`config.mk`:
```
export PLATFORM = asap7
export DESIGN_NAME = exe_muldiv_flat
export DESIGN_NICKNAME = d
export VERILOG_FILES = /design/src/rtl/exe_muldiv_pkg.sv /design/src/rtl/exe_muldiv_if.sv /design/src/rtl/exe_muldiv.sv /design/src/flat_wrapper.sv
export SDC_FILE = /design/constraint.sdc
export NUM_CORES = 1
export LEC_CHECK = 0
export BUFFER_PORTS_ARGS = -buffer_cell BUFx2_ASAP7_75t_R
export CAP_MARGIN = 15
export CORE_ASPECT_RATIO = 0.5
export CORE_MARGIN = 1.2
export CORE_UTILIZATION = 35
export CORNER = BC
export DETAILED_ROUTE_END_ITERATION = 12
export PLACE_DENSITY = 0.52
export SETUP_SLACK_MARGIN = 2.0
export SYNTH_ARGS = -nofsm -noshare
export SYNTH_HDL_FRONTEND = slang
export SYNTH_SLANG_ARGS = --single-unit
```
`constraint.sdc`:
```
# times in ps, capacitances in fF
create_clock -name clk -period 1100 [get_ports clk]
set_clock_uncertainty 20 [all_clocks]
set_input_delay 55 -clock clk [delete_from_list [all_inputs] [get_ports clk]]
set_output_delay 55 -clock clk [all_outputs]
set_load 5 [all_outputs]
```
`src/rtl/exe_muldiv_pkg.sv`:
```
// Shared CPU definitions used by the execute-stage multiply/divide unit.
// Contents:
//   FUNCT_*      MIPS funct codes that touch the HI/LO registers
//   md_state_t   control state of the iterative mul/div engine
//   is_muldiv()  true for the four funct codes that start a 32-iteration op
//   is_signed_md() true for the signed mul/div funct codes
package cpu_pkg;

  localparam logic [5:0] FUNCT_MFHI  = 6'h10;
  localparam logic [5:0] FUNCT_MTHI  = 6'h11;
  localparam logic [5:0] FUNCT_MFLO  = 6'h12;
  localparam logic [5:0] FUNCT_MTLO  = 6'h13;
  localparam logic [5:0] FUNCT_MULT  = 6'h18;
  localparam logic [5:0] FUNCT_MULTU = 6'h19;
  localparam logic [5:0] FUNCT_DIV   = 6'h1A;
  localparam logic [5:0] FUNCT_DIVU  = 6'h1B;

  typedef enum logic [1:0] {
    IDLE = 2'd0,
    RUN  = 2'd1,
    FIX  = 2'd2
  } md_state_t;

  function automatic logic is_muldiv(input logic [5:0] funct);
    logic r;
    case (funct)
      FUNCT_MULT, FUNCT_MULTU, FUNCT_DIV, FUNCT_DIVU: r = 1'b1;
      default:                                        r = 1'b0;
    endcase
    return r;
  endfunction

  function automatic logic is_signed_md(input logic [5:0] funct);
    logic r;
    case (funct)
      FUNCT_MULT, FUNCT_DIV: r = 1'b1;
      default:               r = 1'b0;
    endcase
    return r;
  endfunction

endpackage

```
`src/rtl/exe_muldiv_if.sv`:
```
// Handshake/data bundle between the EXE stage and the mul/div unit.
// master : EXE side, drives start/inst_func/val1_in/val2_in/flush and reads
//          busy/stall_req/done/hi/lo.
// slave  : the mul/div unit.
interface exe_muldiv_if #(
  parameter int WIDTH = 32
) ();

  logic             start;
  logic [5:0]       inst_func;
  logic [WIDTH-1:0] val1_in;
  logic [WIDTH-1:0] val2_in;
  logic             flush;
  logic             busy;
  logic             stall_req;
  logic             done;
  logic [WIDTH-1:0] hi;
  logic [WIDTH-1:0] lo;

  modport master (
    output start, inst_func, val1_in, val2_in, flush,
    input  busy, stall_req, done, hi, lo
  );

  modport slave (
    input  start, inst_func, val1_in, val2_in, flush,
    output busy, stall_req, done, hi, lo
  );

endinterface

```
`src/rtl/exe_muldiv.sv`:
```
// Iterative multiply/divide unit for the execute stage.
// Computes MULT/MULTU/DIV/DIVU over ITERS iterations into HI/LO and services
// MTHI/MTLO in a single edge.
// Ports:
//   clk  clock
//   rst  synchronous active-high reset
//   bus  exe_muldiv_if.slave:
//        in : start, inst_func, val1_in, val2_in, flush
//        out: busy (registered), stall_req (= busy), done (1-cycle pulse),
//             hi, lo (architectural HI/LO)
// Operands are reduced to magnitudes at issue; the sign is re-applied in FIX.
// A single WIDTH+1 adder serves both the shift-add multiply and the restoring
// divide.
module exe_muldiv
  import cpu_pkg::*;
#(
  parameter int WIDTH = 32,
  parameter int ITERS = 32   // must equal WIDTH
) (
  input logic        clk,
  input logic        rst,
  exe_muldiv_if.slave bus
);

  localparam int CNT_W = (ITERS > 1) ? $clog2(ITERS) : 1;
  localparam logic [CNT_W-1:0] CNT_LAST = CNT_W'(ITERS - 1);

  md_state_t        state;
  md_state_t        state_next;
  logic [CNT_W-1:0] cnt;
  logic             op_div;
  logic             neg_q;
  logic             neg_r;
  logic             div_zero;
  logic [WIDTH-1:0] operand;    // multiplicand or divisor magnitude
  logic [WIDTH-1:0] orig_val1;  // dividend as issued, for the divide-by-zero result
  logic [WIDTH-1:0] acc_hi;     // product high half / partial remainder
  logic [WIDTH-1:0] acc_lo;     // multiplier bits then product low half / quotient
  logic [WIDTH-1:0] hi;
  logic [WIDTH-1:0] lo;
  logic             done;
  logic             busy;

  // control strobes
  logic accept;
  logic iterate;
  logic finish;
  logic mt_hi;
  logic mt_lo;

  // issue-time operand conditioning
  logic             sign1;
  logic             sign2;
  logic [WIDTH-1:0] abs1;
  logic [WIDTH-1:0] abs2;

  // shared adder
  logic [WIDTH:0]   add_a;
  logic [WIDTH:0]   add_b;
  logic             add_cin;
  logic [WIDTH:0]   add_sum;
  logic             add_cout;

  // FIX-stage results
  logic [2*WIDTH-1:0] prod;
  logic [2*WIDTH-1:0] prod_fix;
  logic [WIDTH-1:0]   quo_fix;
  logic [WIDTH-1:0]   rem_fix;

  // State register.
  always_ff @(posedge clk) begin
    if (rst) begin
      state <= IDLE;
    end else begin
      state <= state_next;
    end
  end

  // Next-state decode and control strobes; flush overrides everything.
  always_comb begin
    state_next = state;
    accept     = 1'b0;
    iterate    = 1'b0;
    finish     = 1'b0;
    mt_hi      = 1'b0;
    mt_lo      = 1'b0;
    if (bus.flush) begin
      state_next = IDLE;
    end else begin
      case (state)
        IDLE: begin
          if (bus.start && is_muldiv(bus.inst_func)) begin
            state_next = RUN;
            accept     = 1'b1;
          end else begin
            state_next = IDLE;
            mt_hi      = bus.start && (bus.inst_func == FUNCT_MTHI);
            mt_lo      = bus.start && (bus.inst_func == FUNCT_MTLO);
          end
        end
        RUN: begin
          iterate = 1'b1;
          if (cnt == CNT_LAST) begin
            state_next = FIX;
          end else begin
            state_next = RUN;
          end
        end
        FIX: begin
          finish     = 1'b1;
          state_next = IDLE;
        end
        default: begin
          state_next = IDLE;
        end
      endcase
    end
  end

  // Magnitudes of the issuing operands (only signed ops take absolute values).
  always_comb begin
    sign1 = is_signed_md(bus.inst_func) && bus.val1_in[WIDTH-1];
    sign2 = is_signed_md(bus.inst_func) && bus.val2_in[WIDTH-1];
    abs1  = sign1 ? (-bus.val1_in) : bus.val1_in;
    abs2  = sign2 ? (-bus.val2_in) : bus.val2_in;
  end

  // Shared adder: add multiplicand for multiply, subtract divisor for divide.
  // For divide the carry out is the "no borrow" flag, i.e. remainder >= divisor.
  always_comb begin
    if (op_div) begin
      add_a   = {acc_hi, acc_lo[WIDTH-1]};
      add_b   = ~{1'b0, operand};
      add_cin = 1'b1;
    end else begin
      add_a   = {1'b0, acc_hi};
      add_b   = acc_lo[0] ? {1'b0, operand} : {(WIDTH+1){1'b0}};
      add_cin = 1'b0;
    end
    {add_cout, add_sum} = {1'b0, add_a} + {1'b0, add_b} + {{(WIDTH+1){1'b0}}, add_cin};
  end

  // Sign correction applied in FIX.
  always_comb begin
    prod     = {acc_hi, acc_lo};
    prod_fix = neg_q ? (-prod) : prod;
    quo_fix  = neg_q ? (-acc_lo) : acc_lo;
    rem_fix  = neg_r ? (-acc_hi) : acc_hi;
  end

  // Datapath, counter, HI/LO and the registered status outputs.
  always_ff @(posedge clk) begin
    if (rst) begin
      cnt       <= {CNT_W{1'b0}};
      op_div    <= 1'b0;
      neg_q     <= 1'b0;
      neg_r     <= 1'b0;
      div_zero  <= 1'b0;
      operand   <= {WIDTH{1'b0}};
      orig_val1 <= {WIDTH{1'b0}};
      acc_hi    <= {WIDTH{1'b0}};
      acc_lo    <= {WIDTH{1'b0}};
      hi        <= {WIDTH{1'b0}};
      lo        <= {WIDTH{1'b0}};
      done      <= 1'b0;
      busy      <= 1'b0;
    end else begin
      busy <= (state_next != IDLE);
      done <= finish;

      if (accept || bus.flush) begin
        cnt <= {CNT_W{1'b0}};
      end else if (iterate) begin
        cnt <= cnt + CNT_W'(1);
      end

      if (accept) begin
        op_div    <= (bus.inst_func == FUNCT_DIV) || (bus.inst_func == FUNCT_DIVU);
        neg_q     <= sign1 ^ sign2;
        neg_r     <= sign1;
        div_zero  <= (bus.val2_in == {WIDTH{1'b0}});
        orig_val1 <= bus.val1_in;
        acc_hi    <= {WIDTH{1'b0}};
        if ((bus.inst_func == FUNCT_DIV) || (bus.inst_func == FUNCT_DIVU)) begin
          operand <= abs2;
          acc_lo  <= abs1;
        end else begin
          operand <= abs1;
          acc_lo  <= abs2;
        end
      end else if (iterate) begin
        if (op_div) begin
          // restoring step: keep the difference only when it did not borrow
          acc_hi <= add_cout ? add_sum[WIDTH-1:0] : add_a[WIDTH-1:0];
          acc_lo <= {acc_lo[WIDTH-2:0], add_cout};
        end else begin
          // shift-add step: sum (with carry) drops into the top, LSB into acc_lo
          acc_hi <= add_sum[WIDTH:1];
          acc_lo <= {add_sum[0], acc_lo[WIDTH-1:1]};
        end
      end

      if (finish) begin
        if (!op_div) begin
          hi <= prod_fix[2*WIDTH-1:WIDTH];
          lo <= prod_fix[WIDTH-1:0];
        end else if (div_zero) begin
          hi <= orig_val1;
          lo <= {WIDTH{1'b1}};
        end else begin
          hi <= rem_fix;
          lo <= quo_fix;
        end
      end else begin
        if (mt_hi) begin
          hi <= bus.val1_in;
        end
        if (mt_lo) begin
          lo <= bus.val1_in;
        end
      end
    end
  end

  assign bus.busy      = busy;
  assign bus.stall_req = busy;
  assign bus.done      = done;
  assign bus.hi        = hi;
  assign bus.lo        = lo;

endmodule

```
`src/flat_wrapper.sv`:
```
// flat-port wrapper written by rule: the top's interface ports become plain ports
module exe_muldiv_flat import cpu_pkg::*;
#(
  parameter int WIDTH = 32,
  parameter int ITERS = 32                      
)
  (clk, rst, bus_start, bus_inst_func, bus_val1_in, bus_val2_in, bus_flush, bus_busy, bus_stall_req, bus_done, bus_hi, bus_lo);
  exe_muldiv_if #(.WIDTH(WIDTH)) bus_i ();
  input logic clk;
  input logic rst;
  input wire logic [$bits(bus_i.start)-1:0] bus_start;
  input wire logic [$bits(bus_i.inst_func)-1:0] bus_inst_func;
  input wire logic [$bits(bus_i.val1_in)-1:0] bus_val1_in;
  input wire logic [$bits(bus_i.val2_in)-1:0] bus_val2_in;
  input wire logic [$bits(bus_i.flush)-1:0] bus_flush;
  output wire logic [$bits(bus_i.busy)-1:0] bus_busy;
  output wire logic [$bits(bus_i.stall_req)-1:0] bus_stall_req;
  output wire logic [$bits(bus_i.done)-1:0] bus_done;
  output wire logic [$bits(bus_i.hi)-1:0] bus_hi;
  output wire logic [$bits(bus_i.lo)-1:0] bus_lo;
  assign bus_i.start = bus_start;
  assign bus_i.inst_func = bus_inst_func;
  assign bus_i.val1_in = bus_val1_in;
  assign bus_i.val2_in = bus_val2_in;
  assign bus_i.flush = bus_flush;
  assign bus_busy = bus_i.busy;
  assign bus_stall_req = bus_i.stall_req;
  assign bus_done = bus_i.done;
  assign bus_hi = bus_i.hi;
  assign bus_lo = bus_i.lo;
  exe_muldiv #(.WIDTH(WIDTH), .ITERS(ITERS)) u_core (.clk(clk), .rst(rst), .bus(bus_i));
endmodule
```
==> out/metrics.csv, run 1 <==
stage,metric,value,unit
routing,WL/cell,3.53,um
yosys,syn avg cell area,0.115,sq um
yosys,Synth warnings,1,
global_routing,GRT M2 Usage,0.274,
clocking,clock tree root buffer cell,BUFx8,
clocking,"Clk Latency, worst-skew pair",66,ps
timing,Hold Slack,2.58,ps
worst_setup_path,CP Capture Type,flop,
clocking,clock sink count,205,
die,# rows,76,
worst_setup_path,flop-to-flop setup slack,416,ps
die,Core Box Area,849,sq um
worst_setup_path,Critical path destination,u_core.acc_hi[31],
flow_run,max-cap violations,0,
clocking,CTS tree,done,
yosys,mapped cell area,300,sq um
worst_setup_path,largest fanout on the critical path,90,
yosys,async set-reset flop share out of synthesis,0,
finish,"Net count, final",2610,
die,die height,23.1,um
yosys,Synth top area share,0.199,
timing,RSZ-0062 raised after global routing,no,
yosys,Post-synth top flop,DFFHQNx1,
die,Starting Density,0.353,
placement,placed insts,2704,
yosys,Synth cell types,45,
routing,Detailed Routing Iterations Pass 1,4,
worst_setup_path,cell count of the worst reg-to-reg path,11,
yosys,Synth area leaders,"DFFHQNx1 20%, AO21x1 9.0%, XNOR2x2 8.5%",
timing,final setup vio count,0,
yosys,largest family of logic cells by synthesized area,compound AO/OA/AOI/OAI gates,
yosys,"Seq/Total Area, Yosys",0.199,
die,die width,43.8,um
worst_setup_path,startpoint types,flop,
timing,fmax,1460,MHz
hold_path,min-delay worst type,primary input to flop,
global_routing,GR peak layer,M2,
global_routing,total grt overflow,0,
timing,"Min Clock Period, post-route",684,ps
routing,drt total wl,9640,um
clocking,Clock Path Buffers,3,
routing,initial drt markers,716,
finish,synthesis-to-finish area growth,1.56,%
yosys,syn nets,2681,
routing,DR DRC count,0,
pwr,Pwr Total,0.616,mW
yosys,xor/xnor cell area share of the yosys netlist,0.0995,
clocking,Worst-path clk slew,17,ps
clocking,Num CTS Buffers,13,
routing,DR vias,25200,
finish,Diodes inserted,0,
global_routing,aggregate global-route resource usage,0.109,
die,die area,1010,sq um
timing,Worst-Margin Slew,315,ps
placement,GPL Wtd Cong,0.589,
routing,Routed Antenna Nets,0,
finish,Layout Cells excl Fill,2734,
timing,fin crit share,0.621,
clocking,H-tree levels,1,
timing,setup tns final,0,ps
clocking,postcts setup bufs,0,
placement,placed inst area,299,sq um
yosys,number of synthesized register bits,205,
worst_setup_path,Setup crit start,u_core.op_div,
timing,final-report hold violation count,0,
run_status,outcome,finished clean,
routing,post-DR vias/cell,9.22,
timing,max-slew violation count,0,
finish,Layout Utilization,0.359,
timing,Max-slew headroom,0.0158,
global_routing,largest net degree at the start of global routing,100,
worst_setup_path,Critical Path AT,718,ps
worst_setup_path,CP Class,flop to flop,
pwr,Pwr Density,2020,nW/um^2
yosys,most common cell in the netlist,AO21x1,
yosys,simple-gate portion of the synthesized area,0.274,
yosys,adder and majority cell fraction of the synthesized area,0.00656,
finish,"Design Area, Final",305,sq um
global_routing,M4 usage,0.0198,
finish,Fill cells,4192,
pwr,Lkg Pwr,223,nW
global_routing,M3 usage,0.219,
yosys,compound-cell area share of the yosys netlist,0.331,
die,number of I/O pins,141,
yosys,"area leader, netlist",DFFHQNx1,
placement,input/output buffers,140,
timing,Final WS setup,416,ps
global_routing,first-pass GRT wire length,13600,um
worst_setup_path,worst r2r dst,u_core.acc_hi[31],
worst_setup_path,required time of the critical path,1135,ps
finish,share of cells above drive strength 1,0.367,
global_routing,vias in the first global route,21100,
yosys,Post-synth top cells,"308 x AO21x1, 235 x BUFx2, 205 x DFFHQNx1, 192 x NAND2x1, 186 x INVx1",
pwr,Peak VDD IR,980,uV
placement,post-DP HPWL,7020,um
yosys,Synth Instances,2607,
placement,Setup WS pre-CTS,500,ps
worst_setup_path,Reg-to-Reg Start,u_core.op_div,
worst min path at each step:
stage	from	to	slack (ps)	depth (start not counted)
3_5_place_dp	u_core.cnt[3]	u_core.cnt[3]	28	2
3_3_place_gp	u_core.cnt[3]	u_core.cnt[3]	27	2
6_report	bus_val1_in[22]	u_core.orig_val1[22]	3	2
4_1_cts	bus_val1_in[29]	u_core.orig_val1[29]	0.4	2
2_1_floorplan	u_core.cnt[3]	u_core.cnt[3]	26	2
5_1_grt	bus_val1_in[16]	u_core.orig_val1[16]	0.8	2
report_power, final:
group | switching, mW | internal (mW)
combinational | 0.0509 | 0.0384
sequential | 0.00535 | 0.284
clock | 0.118 | 0.119
total | 0.174 | 0.441
critical path: stages, from the launching register on:
cell and delay [ps]:
DFFHQNx3 82, INVx3 66, BUFx6f 49, OR3x1 51, AO22x1 34, OR2x2 25
AO21x1 21, AND2x2 17, OA222x2 54, NAND2x2 70, AND3x1 33, OA211x2 20
flip-flops by register name, indices dropped and copies added (netlist names):
register,count
u_core.acc_hi,32
u_core.acc_lo,32
u_core.bus.busy,1
u_core.bus.done,1
u_core.bus.hi,32
u_core.bus.lo,32
u_core.cnt,5
u_core.div_zero,1
u_core.neg_q,1
u_core.neg_r,1
u_core.op_div,1
u_core.operand,32
u_core.orig_val1,32
u_core.state,2
metal layers:
| metal | up-vias | wire [um] |
|---|---|---|
| M3 | 1628 | 4570 |
| M1 | 9081 | - |
| M2 | 14300 | 4030 |
| M6 | 0 | 0 |
| M7 | - | 0 |
| M5 | 0 | 202 |
| M4 | 195 | 839 |
cells in the final DEF, fill, tap and decap left out, drive strengths merged, types with 4 or more instances in the layout:
cell / count
AND2: 157
AND3: 109
AND4: 31
AND5: 13
AO21: 308
AO211: 8
AO22: 19
AO221: 63
AO31: 7
AO32: 34
AOI21: 43
AOI211: 44
AOI22: 5
BUF: 182
DFFHQN: 205
INV: 190
MAJ: 15
NAND2: 193
NAND3: 4
NOR2: 101
NOR3: 28
OA21: 129
OA211: 136
OA22: 13
OA221: 4
OA33: 4
OAI21: 38
OAI22: 6
OR2: 73
OR3: 144
OR4: 30
OR5: 9
XNOR2: 161
XOR2: 25
cells by family (layout without fill, tap and decap cells):
logic type | after synthesis | after routing
DFF | 205 | 205
adders and majority gates | 15 | 15
buffers and inverters | 437 | 373
xor gates and xnor gates | 186 | 186
and+or+nand+nor | 892 | 892
AOI/OAI and AO/OA | 872 | 872
cell type report:
class	count	area (sq um)	area share
Timing Repair Buffer	165	12.5	0.0409
Tap cell	191	5.57	0.0183
Multi-Input combinational cell	1965	213	0.700
Inverter	186	8.16	0.0268
Clock buffer	17	4.51	0.0148
Clock inverter	5	0.773	0.00254
Sequential cell	205	59.8	0.196
what timing repair did:
| item | 4_1_cts | 5_1_grt |
|---|---|---|
| hold buffers | 5 | 3 |
| setup endpoints to repair | 0 | 0 |
| gates resized for setup | 0 | 0 |
| hold endpoints to repair | 5 | 3 |
Power figures use the tool's default switching activity.
==> inputs of run 2 (changes only) <==
- ABC_AREA: unset -> 1
- PLACE_DENSITY: 0.52 -> 0.54
- clock period: 1100 -> 580 ps (I/O delays scaled with it)
==> run 2 against run 1 <==
- critical path depth is 4 higher
- area after synthesis is 2.2% higher
- core utilization increased by 2.1 points
==> out/metrics.csv, run 2 <==
stage,metric,value,unit,change
finish,multi-input logic area,216,sq um,+1.3%
clocking,Num CTS Buffers,13,,unchanged
worst_setup_path,flop-to-flop setup slack,82,ps,-335 ps
timing,final setup vio count,0,,unchanged
worst_setup_path,startpoint types,flop,,
global_routing,GR peak layer,M2,,
timing,Final WS setup,81.7,ps,-335 ps
global_routing,aggregate global-route resource usage,0.119,,+0.0103
yosys,mapped cell area,307,sq um,+2.2%
hold_path,min-delay worst type,primary input to flop,,
yosys,number of synthesized register bits,205,,unchanged
routing,initial drt markers,655,,-8.5%
routing,Routed Antenna Nets,0,,unchanged
timing,Max-slew headroom,0.138,,+0.123
worst_setup_path,required time of the critical path,613,ps,-522 ps
global_routing,GRT M2 Usage,0.283,,+0.00941
routing,WL/cell,3.38,um,-4.2%
clocking,clock sink count,205,,unchanged
clocking,Clock Path Buffers,3,,unchanged
global_routing,total grt overflow,0,,unchanged
die,number of I/O pins,141,,unchanged
global_routing,first-pass GRT wire length,14800,um,+8.7%
flow_run,max-cap violations,0,,unchanged
finish,"most common cell after layout, fill and taps aside",INVx1,,
die,die area,1030,sq um,+2.0%
routing,M4 Routed Length,1200,um,+43%
clocking,"Clk Latency, worst-skew pair",66,ps,about the same
yosys,Synth warnings,1,,unchanged
yosys,most common cell in the netlist,INVx1,,
routing,M2 WL,4180,um,+3.7%
timing,max-slew violation count,0,,unchanged
timing,fin crit share,0.859,,+0.238
pwr,Lkg Pwr,229,nW,+2.7%
finish,"Net count, final",3029,,+16%
placement,GPL Wtd Cong,0.624,,+5.9%
pwr,Pwr Total,1.18,mW,+92%
timing,RSZ-0062 raised after global routing,no,,
routing,drt total wl,10600,um,+10%
clocking,Worst-path clk slew,19,ps,+2 ps
die,# rows,76,,unchanged
yosys,Synth top area share,0.195,,-0.00425
finish,Fill cells,4392,,+4.8%
yosys,Synth area leaders,"DFFHQNx1 19%, AOI21x1 10%, OAI21x1 8.9%",,
worst_setup_path,Reg-to-Reg Start,u_core.op_div,,
timing,"Min Clock Period, post-route",498,ps,-185 ps
timing,final-report hold violation count,0,,unchanged
placement,post-DP HPWL,8380,um,+19%
die,die width,44.3,um,+1.0%
yosys,syn nets,2878,,+7.3%
clocking,H-tree levels,1,,unchanged
die,Core Box Area,858,sq um,+1.0%
hold_path,Hold Crit Depth,4,,+2
yosys,syn avg cell area,0.109,sq um,-5.0%
global_routing,largest net degree at the start of global routing,97,,-3.0%
finish,share of cells above drive strength 1,0.254,,-0.113
yosys,"Seq/Total Area, Yosys",0.195,,-0.00425
finish,FF/Latch Area,59.8,sq um,about the same
yosys,Synth Instances,2804,,+7.6%
worst_setup_path,CP Class,flop to flop,,
routing,post-DR vias/cell,8.48,,-8.0%
global_routing,vias in the first global route,22700,,+7.6%
die,die height,23.3,um,+0.97%
hold_path,Hold EP,u_core.acc_lo[1],,
timing,fmax,2010,MHz,+37%
pwr,Pwr Density,3620,nW/um^2,+79%
clocking,CTS tree,done,,
clocking,clock tree root buffer cell,BUFx8,,
pwr,Peak VDD IR,1940,uV,+98%
clocking,Post-CTS Resized,0,,unchanged
yosys,Post-synth top flop,DFFHQNx1,,
yosys,Synth cell types,41,,-8.9%
routing,DR DRC count,0,,unchanged
finish,synthesis-to-finish area growth,6.36,%,
placement,input/output buffers,140,,unchanged
worst_setup_path,cell count of the worst reg-to-reg path,15,,+4
yosys,Post-synth top cells,"356 x INVx1, 310 x AO21x1, 297 x NAND2x1, 269 x AOI21x1, 241 x NOR2x1",,
clocking,postcts setup bufs,0,,unchanged
yosys,async set-reset flop share out of synthesis,0,,unchanged
placement,Setup WS pre-CTS,123,ps,-377 ps
worst_setup_path,worst r2r dst,u_core.acc_hi[3],,
finish,Diodes inserted,0,,unchanged
worst_setup_path,Critical Path AT,531,ps,-187 ps
hold_path,hold path start,bus_val2_in[1],,
timing,setup tns final,0,ps,unchanged
die,Starting Density,0.357,,+0.00398
routing,DR vias,26700,,+6.0%
run_status,outcome,finished clean,,
finish,most frequent cells in the layout,"354 x INVx1, 310 x AO21x1, 297 x NAND2x1",,
worst_setup_path,CP Capture Type,flop,,
timing,Worst-Margin Slew,276,ps,-39.2 ps
global_routing,M3 usage,0.241,,+0.0219
routing,Detailed Routing Iterations Pass 1,5,,+1
yosys,"area leader, netlist",DFFHQNx1,,
worst_setup_path,largest fanout on the critical path,58,,-36%
global_routing,M4 usage,0.0376,,+0.0179
routing,DR WL M3,5030,um,+10%
run 2: power breakdown:
group          switching (mW)  internal [mW]  total [mW]
Combinational           0.126         0.0869       0.213
Clock                   0.219          0.206       0.425
Sequential            0.00532          0.537       0.543
Total                   0.350          0.830        1.18
run 2: what timing repair did:
action / in CTS / in global routing
hold buffers: 140 / 0
setup endpoints to repair: 0 / 0
endpoints found under the hold margin: 121 / 0
run 2: final cells by class:
class / instances / area share
Clock inverter: 4 / 0.00201
Tap cell: 191 / 0.0171
Timing Repair Buffer: 315 / 0.0729
Clock buffer: 17 / 0.0128
Inverter: 359 / 0.0485
Multi-Input combinational cell: 2061 / 0.663
Sequential cell: 205 / 0.183
run 2: cells by family after synthesis:
logic type	count (synthesis)	synth area share
buffers and inverters	538	0.0995
AOI/OAI and AO/OA	1063	0.376
DFF	205	0.195
xor gates and xnor gates	136	0.0712
and+or+nand+nor	862	0.258
run 2: stage by stage:
step	std cells	area, sq um	hold WS (ps)	utilization
after global placement	2991	311	15.3	0.363
after global routing	3152	326	0.671	0.380
after detailed placement	2991	311	15.6	0.363
final	3152	326	2.71	0.380
after floorplan	2804	307	12.0	-
after CTS	3152	326	0.138	0.380
run 2: worst max-delay path, stage by stage, from the launching register on:
cell and delay [ps]:
DFFHQNx3 81, BUFx3 47, NAND2x1 31, OA21x2 24
NAND2x1 14, NAND2x1 22, NOR2x1 19, NAND2x1 21
NOR2x1 19, AND2x2 20, AOI21x1 10, BUFx6f 25
NAND2x1 17, OAI21x1 11, OAI21x1 11, AOI21x1 10
run 2: per-layer routing:
layer | up-vias | part of all wire
M3 | 1763 | 0.47
M4 | 217 | 0.11
M1 | 9687 | -
M2 | 15100 | 0.39
M6 | 2 | 0.0014
M5 | 4 | 0.019
M7 | - | 0.0011
run 2: worst max path at each step:
stage / from / endpoint / slack [ps] / cells after the start
2_1_floorplan: u_core.acc_lo[0] / u_core.acc_hi[12] / 236 / 16
3_3_place_gp: u_core.op_div / u_core.acc_hi[22] / 131 / 17
3_5_place_dp: u_core.op_div / u_core.acc_hi[28] / 123 / 18
4_1_cts: u_core.op_div / u_core.acc_hi[3] / 122 / 17
5_1_grt: u_core.op_div / u_core.acc_hi[3] / 82 / 16
6_report: u_core.op_div / u_core.acc_hi[3] / 82 / 15
==> inputs of run 3 (changes only) <==
- CTS_BUF_LIST: unset -> BUFx16f_ASAP7_75t_R
==> run 3 against run 2 <==
- first-iteration DRC count decreased by 16%
- routed wire length shrank 0.40%
- power is 0.46% higher
- final cell count is 1.6% lower
- setup slack improved by 7.1 ps
- sequential power is essentially flat
- die area did not move
- global-route usage decreased by 0.058 points
- highest routed layer unchanged
==> out/metrics.csv, run 3 (synthesis gave the netlist of run 2 again) <==
stage,metric,value,unit,change
pwr,Pwr Total,1.19,mW,+0.46%
clocking,Clock Path Buffers,3,,unchanged
routing,WL/cell,3.42,um,+1.3%
hold_path,hold path start,bus_val2_in[30],,
pwr,Pwr Density,3680,nW/um^2,+1.6%
placement,GPL Wtd Cong,0.624,,unchanged
finish,most frequent cells in the layout,"357 x INVx1, 310 x AO21x1, 297 x NAND2x1",,
timing,fmax,2040,MHz,+1.4%
worst_setup_path,largest fanout on the critical path,58,,unchanged
worst_setup_path,Setup crit start,u_core.op_div,,
clocking,postcts setup bufs,0,,unchanged
worst_setup_path,startpoint types,flop,,
clocking,"Clk Latency, worst-skew pair",56,ps,-10 ps
worst_setup_path,Max stage delay on crit path,82,ps,about the same
finish,share of cells above drive strength 1,0.239,,-0.0144
finish,"Net count, final",2977,,-1.7%
routing,Routed Antenna Nets,0,,unchanged
timing,Max-slew headroom,0.0959,,-0.0425
worst_setup_path,"Slowest-stage cell, CP",DFFHQNx3,,
clocking,Worst-path clk slew,19,ps,about the same
timing,fin crit share,0.847,,-0.0122
routing,DR DRC count,0,,unchanged
run_status,outcome,finished clean,,
clocking,Num CTS Buffers,13,,unchanged
routing,Detailed Routing Iterations Pass 1,5,,unchanged
worst_setup_path,"critical path, cell by cell",BUFx3 > NAND2x1 > OA21x2 > NAND2x1 > NAND2x1 > NOR2x1 > NAND2x1 > NOR2x1 > AND2x2 > AOI21x1 > BUFx6f > NAND2x1 > OAI21x1 > OAI21x1 > AOI21x1,,
clocking,Post-CTS Resized,0,,unchanged
clocking,CTS tree,done,,
pwr,Lkg Pwr,227,nW,-1.0%
pwr,Peak VDD IR,1990,uV,+2.3%
timing,final setup vio count,0,,unchanged
timing,setup tns final,0,ps,unchanged
die,die width,44.3,um,unchanged
finish,Layout Cells excl Fill,3100,,-1.6%
timing,Worst-Margin Slew,289,ps,+13.6 ps
worst_setup_path,Most common cell on crit path,NAND2x1,,
timing,final-report hold violation count,0,,unchanged
global_routing,first-pass GRT wire length,14700,um,-0.52%
finish,"most common cell after layout, fill and taps aside",INVx1,,
die,Core Box Area,858,sq um,unchanged
die,number of I/O pins,141,,unchanged
worst_setup_path,required time of the critical path,603,ps,-9 ps
worst_setup_path,CP Capture Type,flop,,
global_routing,aggregate global-route resource usage,0.119,,-0.000579
placement,post-DP HPWL,8380,um,unchanged
die,Starting Density,0.357,,unchanged
timing,"Min Clock Period, post-route",491,ps,-7.05 ps
hold_path,min-delay worst type,primary input to flop,,
routing,post-DR vias/cell,8.55,,+0.84%
timing,max-slew violation count,0,,unchanged
die,die height,23.3,um,unchanged
clocking,clock tree root buffer cell,BUFx16f,,
worst_setup_path,CP Class,flop to flop,,
worst_setup_path,cell count of the worst reg-to-reg path,15,,unchanged
worst_setup_path,Reg-to-Reg Start,u_core.op_div,,
finish,synthesis-to-finish area growth,5.18,%,
clocking,H-tree levels,1,,unchanged
clocking,clock sink count,205,,unchanged
routing,initial drt markers,552,,-16%
die,# rows,76,,unchanged
placement,input/output buffers,140,,unchanged
placement,placed insts,2991,,unchanged
timing,RSZ-0062 raised after global routing,no,,
flow_run,max-cap violations,0,,unchanged
finish,Diodes inserted,0,,unchanged
global_routing,largest net degree at the start of global routing,97,,unchanged
global_routing,vias in the first global route,22400,,-1.4%
hold_path,Hold Crit Depth,6,,+2
routing,drt total wl,10600,um,-0.40%
timing,Hold Slack,3.93,ps,+1.21 ps
clocking,hold buffer count at cts,88,,-37%
routing,DR vias,26500,,-0.83%
worst_setup_path,Critical Path AT,514,ps,-17 ps
die,die area,1030,sq um,unchanged
global_routing,total grt overflow,0,,unchanged
[run 3: layer usage]
metal | GRT usage | vias to the layer above | wire [um]
M1 | - | 9583 | -
M2 | 0.282 | 14800 | 4130
M3 | 0.239 | 1875 | 4990
M4 | 0.0383 | 228 | 1250
M5 | 0.00994 | 6 | 200
M6 | 0.00372 | 2 | 15
M7 | 0.00362 | - | 12
[run 3: path summary, 6_finish.rpt]
check	to	slack [ps]
setup reg to reg	u_core.acc_hi[3]	89
hold reg to reg	u_core.orig_val1[30]	16
hold / removal	u_core.operand[30]	4
setup / recovery	u_core.acc_hi[3]	89
[run 3: through the flow]
| step | instance area, sq um | util | worst slack [ps] |
|---|---|---|---|
| after global routing | 322 | 0.376 | 82.3 |
| after detailed placement | 311 | 0.363 | 123 |
| after floorplan | 307 | - | 236 |
| final | 322 | 0.376 | 88.8 |
| after CTS | 322 | 0.376 | 123 |
| after global placement | 311 | 0.363 | 131 |
[run 3: critical path, delay by kind of cell, from the launching register on]
family          cells  cell delay, ps
flops               1              82
simple gates        8             163
compound gates      5              65
buf+inv             2              75
[run 3: power by group]
group	internal (mW)	switching, mW
clock network	0.213	0.223
registers	0.538	0.00533
logic	0.0824	0.124
[run 3: cell type report]
class | count | area [sq um]
fillers | 4392 | 535
repair buffers | 263 | 20.0
flip-flops and latches | 205 | 59.8
clock buffers | 13 | 4.17
well taps | 191 | 5.57
clock inverters | 8 | 0.846
inverters | 359 | 15.8
multi-input cells | 2061 | 216
